`config.mk`:
```
export PLATFORM = asap7
export DESIGN_NAME = mc_controller_flat
export DESIGN_NICKNAME = d
export VERILOG_FILES = /design/src/rtl/mc_pkg.sv /design/src/rtl/mc_if.sv /design/src/rtl/mc_decoder.sv /design/src/rtl/mc_controller.sv /design/src/flat_wrapper.sv
export SDC_FILE = /design/constraint.sdc
export NUM_CORES = 1
export LEC_CHECK = 0
export ABC_CLOCK_PERIOD_IN_PS = 240
export BUFFER_PORTS_ARGS = -buffer_cell BUFx2_ASAP7_75t_R
export CAP_MARGIN = 20
export CORE_MARGIN = 1.5
export CORE_UTILIZATION = 47
export CORNER = BC
export CTS_BUF_LIST = BUFx4_ASAP7_75t_R BUFx8_ASAP7_75t_R BUFx16f_ASAP7_75t_R
export CTS_CLUSTER_SIZE = 24
export DETAILED_ROUTE_END_ITERATION = 7
export GPL_TIMING_DRIVEN = 0
export PLACE_DENSITY = 0.85
export SKIP_CTS_REPAIR_TIMING = 1
export SYNTH_ARGS = -nofsm -noshare
export SYNTH_HDL_FRONTEND = slang
export SYNTH_SLANG_ARGS = --single-unit
```
`constraint.sdc`:
```
# times in ps, capacitances in fF
create_clock -name clk -period 240 [get_ports clk]
set_input_delay 12 -clock clk [delete_from_list [all_inputs] [get_ports clk]]
set_output_delay 12 -clock clk [all_outputs]
set_load 2 [all_outputs]
```
`src/rtl/mc_pkg.sv`:
```
// ---------------------------------------------------------------------------
// mc_pkg
// Shared definitions for the multi-cycle MIPS controller slice:
//   - opcode / funct field values of every supported instruction
//   - FSM state encoding (also exported on the debug state port)
//   - datapath mux codes (npcSel, toReg, grfSlt, extOp, aluOp, mdOp)
//   - decode_t, the bundle produced by mc_decoder for one instruction
// No ports; imported by every other file of the block.
// ---------------------------------------------------------------------------
package mc_pkg;

  localparam logic [5:0] OP_RTYPE = 6'b000000;
  localparam logic [5:0] OP_ORI   = 6'b001101;
  localparam logic [5:0] OP_LW    = 6'b100011;
  localparam logic [5:0] OP_SW    = 6'b101011;
  localparam logic [5:0] OP_BEQ   = 6'b000100;
  localparam logic [5:0] OP_LUI   = 6'b001111;
  localparam logic [5:0] OP_JAL   = 6'b000011;

  localparam logic [5:0] FN_ADDU  = 6'b100001;
  localparam logic [5:0] FN_SUBU  = 6'b100011;
  localparam logic [5:0] FN_MULT  = 6'b011000;
  localparam logic [5:0] FN_MULTU = 6'b011001;
  localparam logic [5:0] FN_DIV   = 6'b011010;
  localparam logic [5:0] FN_DIVU  = 6'b011011;
  localparam logic [5:0] FN_MFHI  = 6'b010000;
  localparam logic [5:0] FN_MFLO  = 6'b010010;
  localparam logic [5:0] FN_JR    = 6'b001000;

  typedef enum logic [2:0] {
    ST_FETCH  = 3'd0,
    ST_DECODE = 3'd1,
    ST_EXEC   = 3'd2,
    ST_MEM    = 3'd3,
    ST_WB     = 3'd4,
    ST_MDWAIT = 3'd5
  } state_e;

  typedef enum logic [1:0] {
    NPC_PC4    = 2'd0,
    NPC_BRANCH = 2'd1,
    NPC_JAL    = 2'd2,
    NPC_JR     = 2'd3
  } npcSel_e;

  typedef enum logic [1:0] {
    TOREG_ALU  = 2'd0,
    TOREG_DM   = 2'd1,
    TOREG_PC   = 2'd2,
    TOREG_HILO = 2'd3
  } toReg_e;

  typedef enum logic [1:0] {
    GRF_RT = 2'd0,
    GRF_RD = 2'd1,
    GRF_RA = 2'd2
  } grfSlt_e;

  typedef enum logic [1:0] {
    EXT_SIGN     = 2'd0,
    EXT_ZERO     = 2'd1,
    EXT_SIGN_SH2 = 2'd2,
    EXT_LUI      = 2'd3
  } extOp_e;

  typedef enum logic [1:0] {
    ALU_ADD = 2'd0,
    ALU_SUB = 2'd1,
    ALU_AND = 2'd2,
    ALU_OR  = 2'd3
  } aluOp_e;

  typedef enum logic [1:0] {
    MD_MULT  = 2'd0,
    MD_MULTU = 2'd1,
    MD_DIV   = 2'd2,
    MD_DIVU  = 2'd3
  } mdOp_e;

  typedef struct packed {
    logic    isAddu;
    logic    isSubu;
    logic    isOri;
    logic    isLw;
    logic    isSw;
    logic    isBeq;
    logic    isLui;
    logic    isJal;
    logic    isJr;
    logic    isMult;
    logic    isMultu;
    logic    isDiv;
    logic    isDivu;
    logic    isMfhi;
    logic    isMflo;
    logic    isUnknown;
    aluOp_e  aluOp;
    logic    aluB;
    extOp_e  extOp;
    mdOp_e   mdOp;
    grfSlt_e grfSlt;
    toReg_e  toReg;
    logic    hiloSel;
  } decode_t;

  // Any of the four HI/LO arithmetic instructions that go through MDWAIT.
  function automatic logic isMulDiv(decode_t d);
    return d.isMult | d.isMultu | d.isDiv | d.isDivu;
  endfunction

endpackage

```
`src/rtl/mc_if.sv`:
```
// ---------------------------------------------------------------------------
// mc_if
// Groups the controller's instruction inputs and datapath control outputs.
//   master : controller side (drives enables/selects, reads instr/zero)
//   slave  : datapath side   (drives instr/zero, reads enables/selects)
// Signals: instr[31:0], zero, irWE, pcWE, npcSel[1:0], grfWE, grfSlt[1:0],
//          toReg[1:0], hiloSel, extOp[1:0], aluOp[1:0], aluB, dmWE,
//          mdStart, mdOp[1:0], mdBusy, state[2:0].
// ---------------------------------------------------------------------------
interface mc_if;
  logic [31:0] instr;
  logic        zero;
  logic        irWE;
  logic        pcWE;
  logic [1:0]  npcSel;
  logic        grfWE;
  logic [1:0]  grfSlt;
  logic [1:0]  toReg;
  logic        hiloSel;
  logic [1:0]  extOp;
  logic [1:0]  aluOp;
  logic        aluB;
  logic        dmWE;
  logic        mdStart;
  logic [1:0]  mdOp;
  logic        mdBusy;
  logic [2:0]  state;

  modport master (
    input  instr, zero,
    output irWE, pcWE, npcSel, grfWE, grfSlt, toReg, hiloSel,
           extOp, aluOp, aluB, dmWE, mdStart, mdOp, mdBusy, state
  );

  modport slave (
    output instr, zero,
    input  irWE, pcWE, npcSel, grfWE, grfSlt, toReg, hiloSel,
           extOp, aluOp, aluB, dmWE, mdStart, mdOp, mdBusy, state
  );
endinterface

```
`src/rtl/mc_decoder.sv`:
```
// ---------------------------------------------------------------------------
// mc_decoder
// Purely combinational instruction decoder.
//   opcode_i[5:0] : instr[31:26]
//   funct_i[5:0]  : instr[5:0]
//   dec_o         : one-hot instruction class flags plus the per-instruction
//                   ALU/EXT/HI-LO/writeback fields (decode_t)
// ---------------------------------------------------------------------------
module mc_decoder
  import mc_pkg::*;
(
  input  logic [5:0] opcode_i,
  input  logic [5:0] funct_i,
  output decode_t    dec_o
);

  logic rtype;
  logic isAddu, isSubu, isOri, isLw, isSw, isBeq, isLui, isJal, isJr;
  logic isMult, isMultu, isDiv, isDivu, isMfhi, isMflo;

  assign rtype   = (opcode_i == OP_RTYPE);
  assign isAddu  = rtype && (funct_i == FN_ADDU);
  assign isSubu  = rtype && (funct_i == FN_SUBU);
  assign isMult  = rtype && (funct_i == FN_MULT);
  assign isMultu = rtype && (funct_i == FN_MULTU);
  assign isDiv   = rtype && (funct_i == FN_DIV);
  assign isDivu  = rtype && (funct_i == FN_DIVU);
  assign isMfhi  = rtype && (funct_i == FN_MFHI);
  assign isMflo  = rtype && (funct_i == FN_MFLO);
  assign isJr    = rtype && (funct_i == FN_JR);
  assign isOri   = (opcode_i == OP_ORI);
  assign isLw    = (opcode_i == OP_LW);
  assign isSw    = (opcode_i == OP_SW);
  assign isBeq   = (opcode_i == OP_BEQ);
  assign isLui   = (opcode_i == OP_LUI);
  assign isJal   = (opcode_i == OP_JAL);

  // Pack the class flags and derive the datapath fields. These fields depend
  // only on the instruction, so they stay constant for as long as the IR
  // holds it, which covers EXEC, MEM and WB without any extra registers.
  always_comb begin
    dec_o           = '0;
    dec_o.isAddu    = isAddu;
    dec_o.isSubu    = isSubu;
    dec_o.isOri     = isOri;
    dec_o.isLw      = isLw;
    dec_o.isSw      = isSw;
    dec_o.isBeq     = isBeq;
    dec_o.isLui     = isLui;
    dec_o.isJal     = isJal;
    dec_o.isJr      = isJr;
    dec_o.isMult    = isMult;
    dec_o.isMultu   = isMultu;
    dec_o.isDiv     = isDiv;
    dec_o.isDivu    = isDivu;
    dec_o.isMfhi    = isMfhi;
    dec_o.isMflo    = isMflo;
    dec_o.isUnknown = ~(isAddu | isSubu | isOri | isLw | isSw | isBeq |
                        isLui | isJal | isJr | isMult | isMultu | isDiv |
                        isDivu | isMfhi | isMflo);

    if (isSubu || isBeq) begin
      dec_o.aluOp = ALU_SUB;
    end else if (isOri) begin
      dec_o.aluOp = ALU_OR;
    end else begin
      dec_o.aluOp = ALU_ADD;
    end

    dec_o.aluB = isOri | isLw | isSw | isLui;

    if (isOri) begin
      dec_o.extOp = EXT_ZERO;
    end else if (isLui) begin
      dec_o.extOp = EXT_LUI;
    end else if (isBeq) begin
      dec_o.extOp = EXT_SIGN_SH2;
    end else begin
      dec_o.extOp = EXT_SIGN;
    end

    if (isMultu) begin
      dec_o.mdOp = MD_MULTU;
    end else if (isDiv) begin
      dec_o.mdOp = MD_DIV;
    end else if (isDivu) begin
      dec_o.mdOp = MD_DIVU;
    end else begin
      dec_o.mdOp = MD_MULT;
    end

    if (isJal) begin
      dec_o.grfSlt = GRF_RA;
    end else if (isAddu || isSubu || isMfhi || isMflo) begin
      dec_o.grfSlt = GRF_RD;
    end else begin
      dec_o.grfSlt = GRF_RT;
    end

    if (isJal) begin
      dec_o.toReg = TOREG_PC;
    end else if (isLw) begin
      dec_o.toReg = TOREG_DM;
    end else if (isMfhi || isMflo) begin
      dec_o.toReg = TOREG_HILO;
    end else begin
      dec_o.toReg = TOREG_ALU;
    end

    dec_o.hiloSel = isMfhi;
  end

endmodule

```
`src/rtl/mc_controller.sv`:
```
// ---------------------------------------------------------------------------
// mc_controller
// Multi-cycle MIPS controller: sequences each instruction held in the IR
// through FETCH/DECODE/EXEC/MEM/WB (and MDWAIT for mult/div), asserting the
// datapath enables for each state.
//   clk   : system clock, rising edge
//   reset : synchronous, active-high; also masks every write enable
//   bus   : mc_if.master -- instr/zero in, all datapath controls out
// Parameters:
//   MULT_CYCLES : MDWAIT length for mult/multu (>= 1)
//   DIV_CYCLES  : MDWAIT length for div/divu   (>= 1)
//   CNT_W       : MD countdown width, 2**CNT_W > max(MULT_CYCLES, DIV_CYCLES)
// ---------------------------------------------------------------------------
module mc_controller
  import mc_pkg::*;
#(
  parameter int MULT_CYCLES = 5,
  parameter int DIV_CYCLES  = 10,
  parameter int CNT_W       = 4
) (
  input  logic clk,
  input  logic reset,
  mc_if.master bus
);

  state_e           state_q, state_d;
  logic [CNT_W-1:0] mdCnt_q, mdCnt_d;
  decode_t          dec;

  logic    rawIrWE, rawPcWE, rawGrfWE, rawDmWE, rawMdStart, rawMdBusy;
  npcSel_e npcSel;

  mc_decoder u_decoder (
    .opcode_i (bus.instr[31:26]),
    .funct_i  (bus.instr[5:0]),
    .dec_o    (dec)
  );

  // State register and MD countdown. Reset returns to FETCH from anywhere,
  // including mid-MDWAIT, and clears the counter so a stale count can never
  // shorten the next multiply/divide.
  always_ff @(posedge clk) begin
    if (reset) begin
      state_q <= ST_FETCH;
      mdCnt_q <= '0;
    end else begin
      state_q <= state_d;
      mdCnt_q <= mdCnt_d;
    end
  end

  // Next-state and per-state enables. Every enable defaults low so any state
  // or instruction that does not explicitly ask for a write behaves as a nop.
  // MDWAIT counts down from N-1 to 0, which keeps it for exactly N cycles.
  always_comb begin
    state_d    = ST_FETCH;
    mdCnt_d    = mdCnt_q;
    rawIrWE    = 1'b0;
    rawPcWE    = 1'b0;
    rawGrfWE   = 1'b0;
    rawDmWE    = 1'b0;
    rawMdStart = 1'b0;
    rawMdBusy  = 1'b0;
    npcSel     = NPC_PC4;

    case (state_q)
      ST_FETCH: begin
        rawIrWE = 1'b1;
        rawPcWE = 1'b1;
        npcSel  = NPC_PC4;
        state_d = ST_DECODE;
      end

      ST_DECODE: begin
        if (dec.isJal) begin
          rawGrfWE = 1'b1;
          rawPcWE  = 1'b1;
          npcSel   = NPC_JAL;
          state_d  = ST_FETCH;
        end else if (dec.isJr) begin
          rawPcWE = 1'b1;
          npcSel  = NPC_JR;
          state_d = ST_FETCH;
        end else if (dec.isUnknown) begin
          state_d = ST_FETCH;
        end else begin
          state_d = ST_EXEC;
        end
      end

      ST_EXEC: begin
        if (dec.isBeq) begin
          rawPcWE = bus.zero;
          npcSel  = NPC_BRANCH;
          state_d = ST_FETCH;
        end else if (dec.isLw || dec.isSw) begin
          state_d = ST_MEM;
        end else if (isMulDiv(dec)) begin
          rawMdStart = 1'b1;
          if (dec.isDiv || dec.isDivu) begin
            mdCnt_d = CNT_W'(DIV_CYCLES - 1);
          end else begin
            mdCnt_d = CNT_W'(MULT_CYCLES - 1);
          end
          state_d = ST_MDWAIT;
        end else begin
          state_d = ST_WB;
        end
      end

      ST_MEM: begin
        if (dec.isSw) begin
          rawDmWE = 1'b1;
          state_d = ST_FETCH;
        end else begin
          state_d = ST_WB;
        end
      end

      ST_WB: begin
        rawGrfWE = 1'b1;
        state_d  = ST_FETCH;
      end

      ST_MDWAIT: begin
        rawMdBusy = 1'b1;
        if (mdCnt_q == '0) begin
          state_d = ST_FETCH;
        end else begin
          mdCnt_d = mdCnt_q - CNT_W'(1);
          state_d = ST_MDWAIT;
        end
      end

      default: begin
        state_d = ST_FETCH;
      end
    endcase
  end

  // Output mux. Write enables and the MD start pulse are masked by reset so
  // an interrupted instruction cannot commit anything in the reset cycle;
  // the mux selects come straight from the decoder and are held for as long
  // as the IR holds the instruction.
  assign bus.irWE    = rawIrWE    & ~reset;
  assign bus.pcWE    = rawPcWE    & ~reset;
  assign bus.grfWE   = rawGrfWE   & ~reset;
  assign bus.dmWE    = rawDmWE    & ~reset;
  assign bus.mdStart = rawMdStart & ~reset;
  assign bus.mdBusy  = rawMdBusy;
  assign bus.npcSel  = npcSel;
  assign bus.grfSlt  = dec.grfSlt;
  assign bus.toReg   = dec.toReg;
  assign bus.hiloSel = dec.hiloSel;
  assign bus.extOp   = dec.extOp;
  assign bus.aluOp   = dec.aluOp;
  assign bus.aluB    = dec.aluB;
  assign bus.mdOp    = dec.mdOp;
  assign bus.state   = state_q;

endmodule

```
`src/flat_wrapper.sv`:
```
// flat-port wrapper written by rule: the top's interface ports become plain ports
module mc_controller_flat import mc_pkg::*;
#(
  parameter int MULT_CYCLES = 5,
  parameter int DIV_CYCLES  = 10,
  parameter int CNT_W       = 4
)
  (clk, reset, bus_instr, bus_zero, bus_irWE, bus_pcWE, bus_npcSel, bus_grfWE, bus_grfSlt, bus_toReg, bus_hiloSel, bus_extOp, bus_aluOp, bus_aluB, bus_dmWE, bus_mdStart, bus_mdOp, bus_mdBusy, bus_state);
  mc_if bus_i ();
  input  logic clk;
  input  logic reset;
  input wire logic [$bits(bus_i.instr)-1:0] bus_instr;
  input wire logic [$bits(bus_i.zero)-1:0] bus_zero;
  output wire logic [$bits(bus_i.irWE)-1:0] bus_irWE;
  output wire logic [$bits(bus_i.pcWE)-1:0] bus_pcWE;
  output wire logic [$bits(bus_i.npcSel)-1:0] bus_npcSel;
  output wire logic [$bits(bus_i.grfWE)-1:0] bus_grfWE;
  output wire logic [$bits(bus_i.grfSlt)-1:0] bus_grfSlt;
  output wire logic [$bits(bus_i.toReg)-1:0] bus_toReg;
  output wire logic [$bits(bus_i.hiloSel)-1:0] bus_hiloSel;
  output wire logic [$bits(bus_i.extOp)-1:0] bus_extOp;
  output wire logic [$bits(bus_i.aluOp)-1:0] bus_aluOp;
  output wire logic [$bits(bus_i.aluB)-1:0] bus_aluB;
  output wire logic [$bits(bus_i.dmWE)-1:0] bus_dmWE;
  output wire logic [$bits(bus_i.mdStart)-1:0] bus_mdStart;
  output wire logic [$bits(bus_i.mdOp)-1:0] bus_mdOp;
  output wire logic [$bits(bus_i.mdBusy)-1:0] bus_mdBusy;
  output wire logic [$bits(bus_i.state)-1:0] bus_state;
  assign bus_i.instr = bus_instr;
  assign bus_i.zero = bus_zero;
  assign bus_irWE = bus_i.irWE;
  assign bus_pcWE = bus_i.pcWE;
  assign bus_npcSel = bus_i.npcSel;
  assign bus_grfWE = bus_i.grfWE;
  assign bus_grfSlt = bus_i.grfSlt;
  assign bus_toReg = bus_i.toReg;
  assign bus_hiloSel = bus_i.hiloSel;
  assign bus_extOp = bus_i.extOp;
  assign bus_aluOp = bus_i.aluOp;
  assign bus_aluB = bus_i.aluB;
  assign bus_dmWE = bus_i.dmWE;
  assign bus_mdStart = bus_i.mdStart;
  assign bus_mdOp = bus_i.mdOp;
  assign bus_mdBusy = bus_i.mdBusy;
  assign bus_state = bus_i.state;
  mc_controller #(.MULT_CYCLES(MULT_CYCLES), .DIV_CYCLES(DIV_CYCLES), .CNT_W(CNT_W)) u_core (.clk(clk), .reset(reset), .bus(bus_i));
endmodule
```
==> impl_metrics.env <==
export IMPL_start_kind="flip-flop"
export IMPL_crit_path_frequent_cell="BUFx2"
export IMPL_syn_inst=109
export IMPL_core_sq_um=22.3
export IMPL_grt_setup_unrepaired="no"
export IMPL_yosysTopAreaCell="DFFHQNx1"
export IMPL_p_comb_share_pct=25.2
export IMPL_port_buffers=36
export IMPL_fin_nets=186
export IMPL_synth_seq_cells=7
export IMPL_htreeDepth=1
export IMPL_hp_class="in2reg"
export IMPL_syn_area_per_cell_sq_um=0.103
export IMPL_worst_path_buf_inv=3
export IMPL_maxSlewViolCount=0
export IMPL_slew_headroom_pct=84.9
export IMPL_yosys_top_cells_area="DFFHQNx1, AND2x2, AND3x1, INVx1, AO21x1"
export IMPL_power_leakage_nw=10.2
export IMPL_worstSetupStartpoint="u_core.bus.state[0]$_SDFF_PP0_"
export IMPL_cts_root_buffer="BUFx4"
export IMPL_dieArea_sq_um=62.0
export IMPL_synth_area_sq_um=11.2
export IMPL_cp_required_ps=228
export IMPL_dieHeight_um=7.88
export IMPL_p_int_w=0.000100
export IMPL_grt_pass1_vias=1158
export IMPL_drc=0
export IMPL_powerDensity_nw_per_um2=8890
export IMPL_finalCriticalPeriod_ps=213
export IMPL_rr_worst_depth=6
export IMPL_vdd_ir_drop_max_mv=6.19
export IMPL_cts_clk_slew_worst_paths_ps=9
export IMPL_hold_violations=0
export IMPL_synth_warnings=1
export IMPL_detail_route_first_pass_iterations=2
export IMPL_clk_latency_ps=34
export IMPL_reg2reg_from="u_core.bus.state[2]$_SDFF_PP0_"
export IMPL_cts_buffers=3
export IMPL_cts_sinks=7
export IMPL_seq_power_share_pct=33.2
export IMPL_die_w_um=7.88
export IMPL_via_per_inst=6.61
export IMPL_worst_path_dominant_cell_family="buffers and inverters"
export IMPL_routabilityCongestion=0.512
export IMPL_io_pins=58
export IMPL_cp_endpoint="bus_pcWE"
export IMPL_synth_top_area_share_pct=18.3
export IMPL_critPathKind="reg2out"
export IMPL_drive_gt1_share_pct=47.3
export IMPL_routedWlPerCell_um=1.67
export IMPL_cp_data_arrival_time_ps=201
export IMPL_diodes=0
export IMPL_final_common_cell="BUFx2"
export IMPL_crit_chain="BUFx2, INVx1, AND3x1, AND4x1, AO21x1, OA21x2, BUFx2"
export IMPL_fin_worst_skew_ps=0.618
export IMPL_cts_tree="built"
export IMPL_r2r_end="u_core.mdCnt_q[0]$_SDFFE_PP0P_"
export IMPL_endpoint_kind="output pin"
export IMPL_synth_cell_type_count=26
export IMPL_switchingPower_w=0.0000356
export IMPL_rows=17
export IMPL_layout_common_cells="BUFx2, INVx1, AND2x2, AND3x1"
export IMPL_vias=1217
export IMPL_yosysSeqAreaShare_pct=18.3
export IMPL_tns_ps=0
export IMPL_critPathSlowestCell="DFFHQNx1"
export IMPL_clock_power_share_pct=41.6
export IMPL_critPathMaxStageDelay_ps=33
export IMPL_status="complete, no violations"
export IMPL_drv_cap=0
export IMPL_rrSetupSlack_ps=62
export IMPL_sw_frac_of_total_pct=26.2
export IMPL_cts_buffer_depth=2
export IMPL_max_freq_ghz=4.69
export IMPL_gr_total_overflow=0
export IMPL_first_iter_violations=24
export IMPL_crit_fanout=8
export IMPL_worst_slew_pin_slew_ps=48.3
export IMPL_initial_core_util_pct=50.1
export IMPL_wl_um=307
export IMPL_finalSetupViolations=0
export IMPL_dpl_hpwl_um=260
export IMPL_grt_pass1_wl_um=499
export IMPL_period_share_pct=88.9
export IMPL_path_depth=7
export IMPL_grt_max_degree=11
export IMPL_area_growth_pct=36.6
export IMPL_syn_nets=144
export IMPL_grt_use_total_pct=6.20
export IMPL_postRouteAntennaNets=0
export IMPL_utilization_pct=68.5
[logic make-up (layout without fill, tap and decap cells)]
group | count (synthesis) | after routing | synth area share [%]
AND/OR/NAND/NOR | 52 | 52 | 44.5
AO/OA/AOI/OAI | 28 | 28 | 27.2
buffers and inverters | 22 | 63 | 10.0
flip-flops | 7 | 7 | 18.3
[worst reg2reg max path: cells and delay by family, from the launching register on]
family,cells,stage delay (ps)
compound gates,3,73
simple gates,2,40
flops,1,37
buf+inv,1,25
[worst min path at each step]
stage / startpoint / end / slack (ps) / cells past startpoint
floorplan: reset / u_core.mdCnt_q[3]$_SDFFE_PP0P_ / 25 / 2
global placement: reset / u_core.mdCnt_q[3]$_SDFFE_PP0P_ / 27 / 2
detailed placement: reset / u_core.mdCnt_q[3]$_SDFFE_PP0P_ / 28 / 2
CTS: reset / u_core.mdCnt_q[3]$_SDFFE_PP0P_ / -9 / 2
global route: reset / u_core.mdCnt_q[3]$_SDFFE_PP0P_ / 3 / 3
finish: reset / u_core.mdCnt_q[3]$_SDFFE_PP0P_ / 2 / 3
[state kept, by name, indices dropped and copies added, names as in the netlist]
register and cells:
u_core.mdCnt_q 4, u_core.bus.state 3
[per-stage QoR]
stage                power, W  cells  cell area, sq um  hold WS (ps)  setup slack, ps
finish               0.000136    184              15.3          2.45             26.7
global route         0.000139    184              15.3          3.00             20.8
CTS                  0.000136    183              15.2         -9.15             27.4
detailed placement  0.0000799    179              14.8          27.7             40.3
global placement    0.0000793    179              14.8          27.3             41.3
floorplan           0.0000669    109              11.2          24.7             63.8
[final cells by class]
class | count | area, sq um
multi-input combinational | 80 | 8.02
clock buffer | 4 | 0.408
buffer | 5 | 0.365
fill | 132 | 7.03
sequential | 7 | 2.04
inverter | 17 | 0.758
tap | 34 | 0.991
timing repair buffer | 37 | 2.70
[power groups by stage]
stage                     sequential, W   clock, W  combinational (W)
after floorplan               0.0000463          0          0.0000206
after global placement        0.0000463          0          0.0000330
after detailed placement      0.0000463          0          0.0000337
after CTS                     0.0000451  0.0000569          0.0000337
after global routing          0.0000451  0.0000589          0.0000355
final                         0.0000451  0.0000565          0.0000342
[synth_stat cells, drive strengths merged]
cell / instances
OR4: 3
OR3: 7
AO22: 1
INV: 17
AND3: 11
NOR3: 1
DFFHQN: 7
AND5: 3
BUF: 5
OR5: 3
NOR2: 6
AOI211: 1
AO21: 7
AND2: 11
AND4: 4
AOI21: 4
NAND2: 1
OA211: 2
AO32: 4
OR2: 2
OAI21: 3
OA21: 6
[per-layer routing]
| metal | up-vias | track usage (%) | wire [um] |
|---|---|---|---|
| M4 | 26 | 3.65 | 40 |
| M3 | 106 | 12.5 | 146 |
| M7 | - | 0 | 0 |
| M1 | 477 | - | - |
| M2 | 608 | 11.4 | 99 |
| M6 | 0 | 0 | 0 |
| M5 | 0 | 2.80 | 20 |
Note: power is estimated with default switching activity, not from simulation.
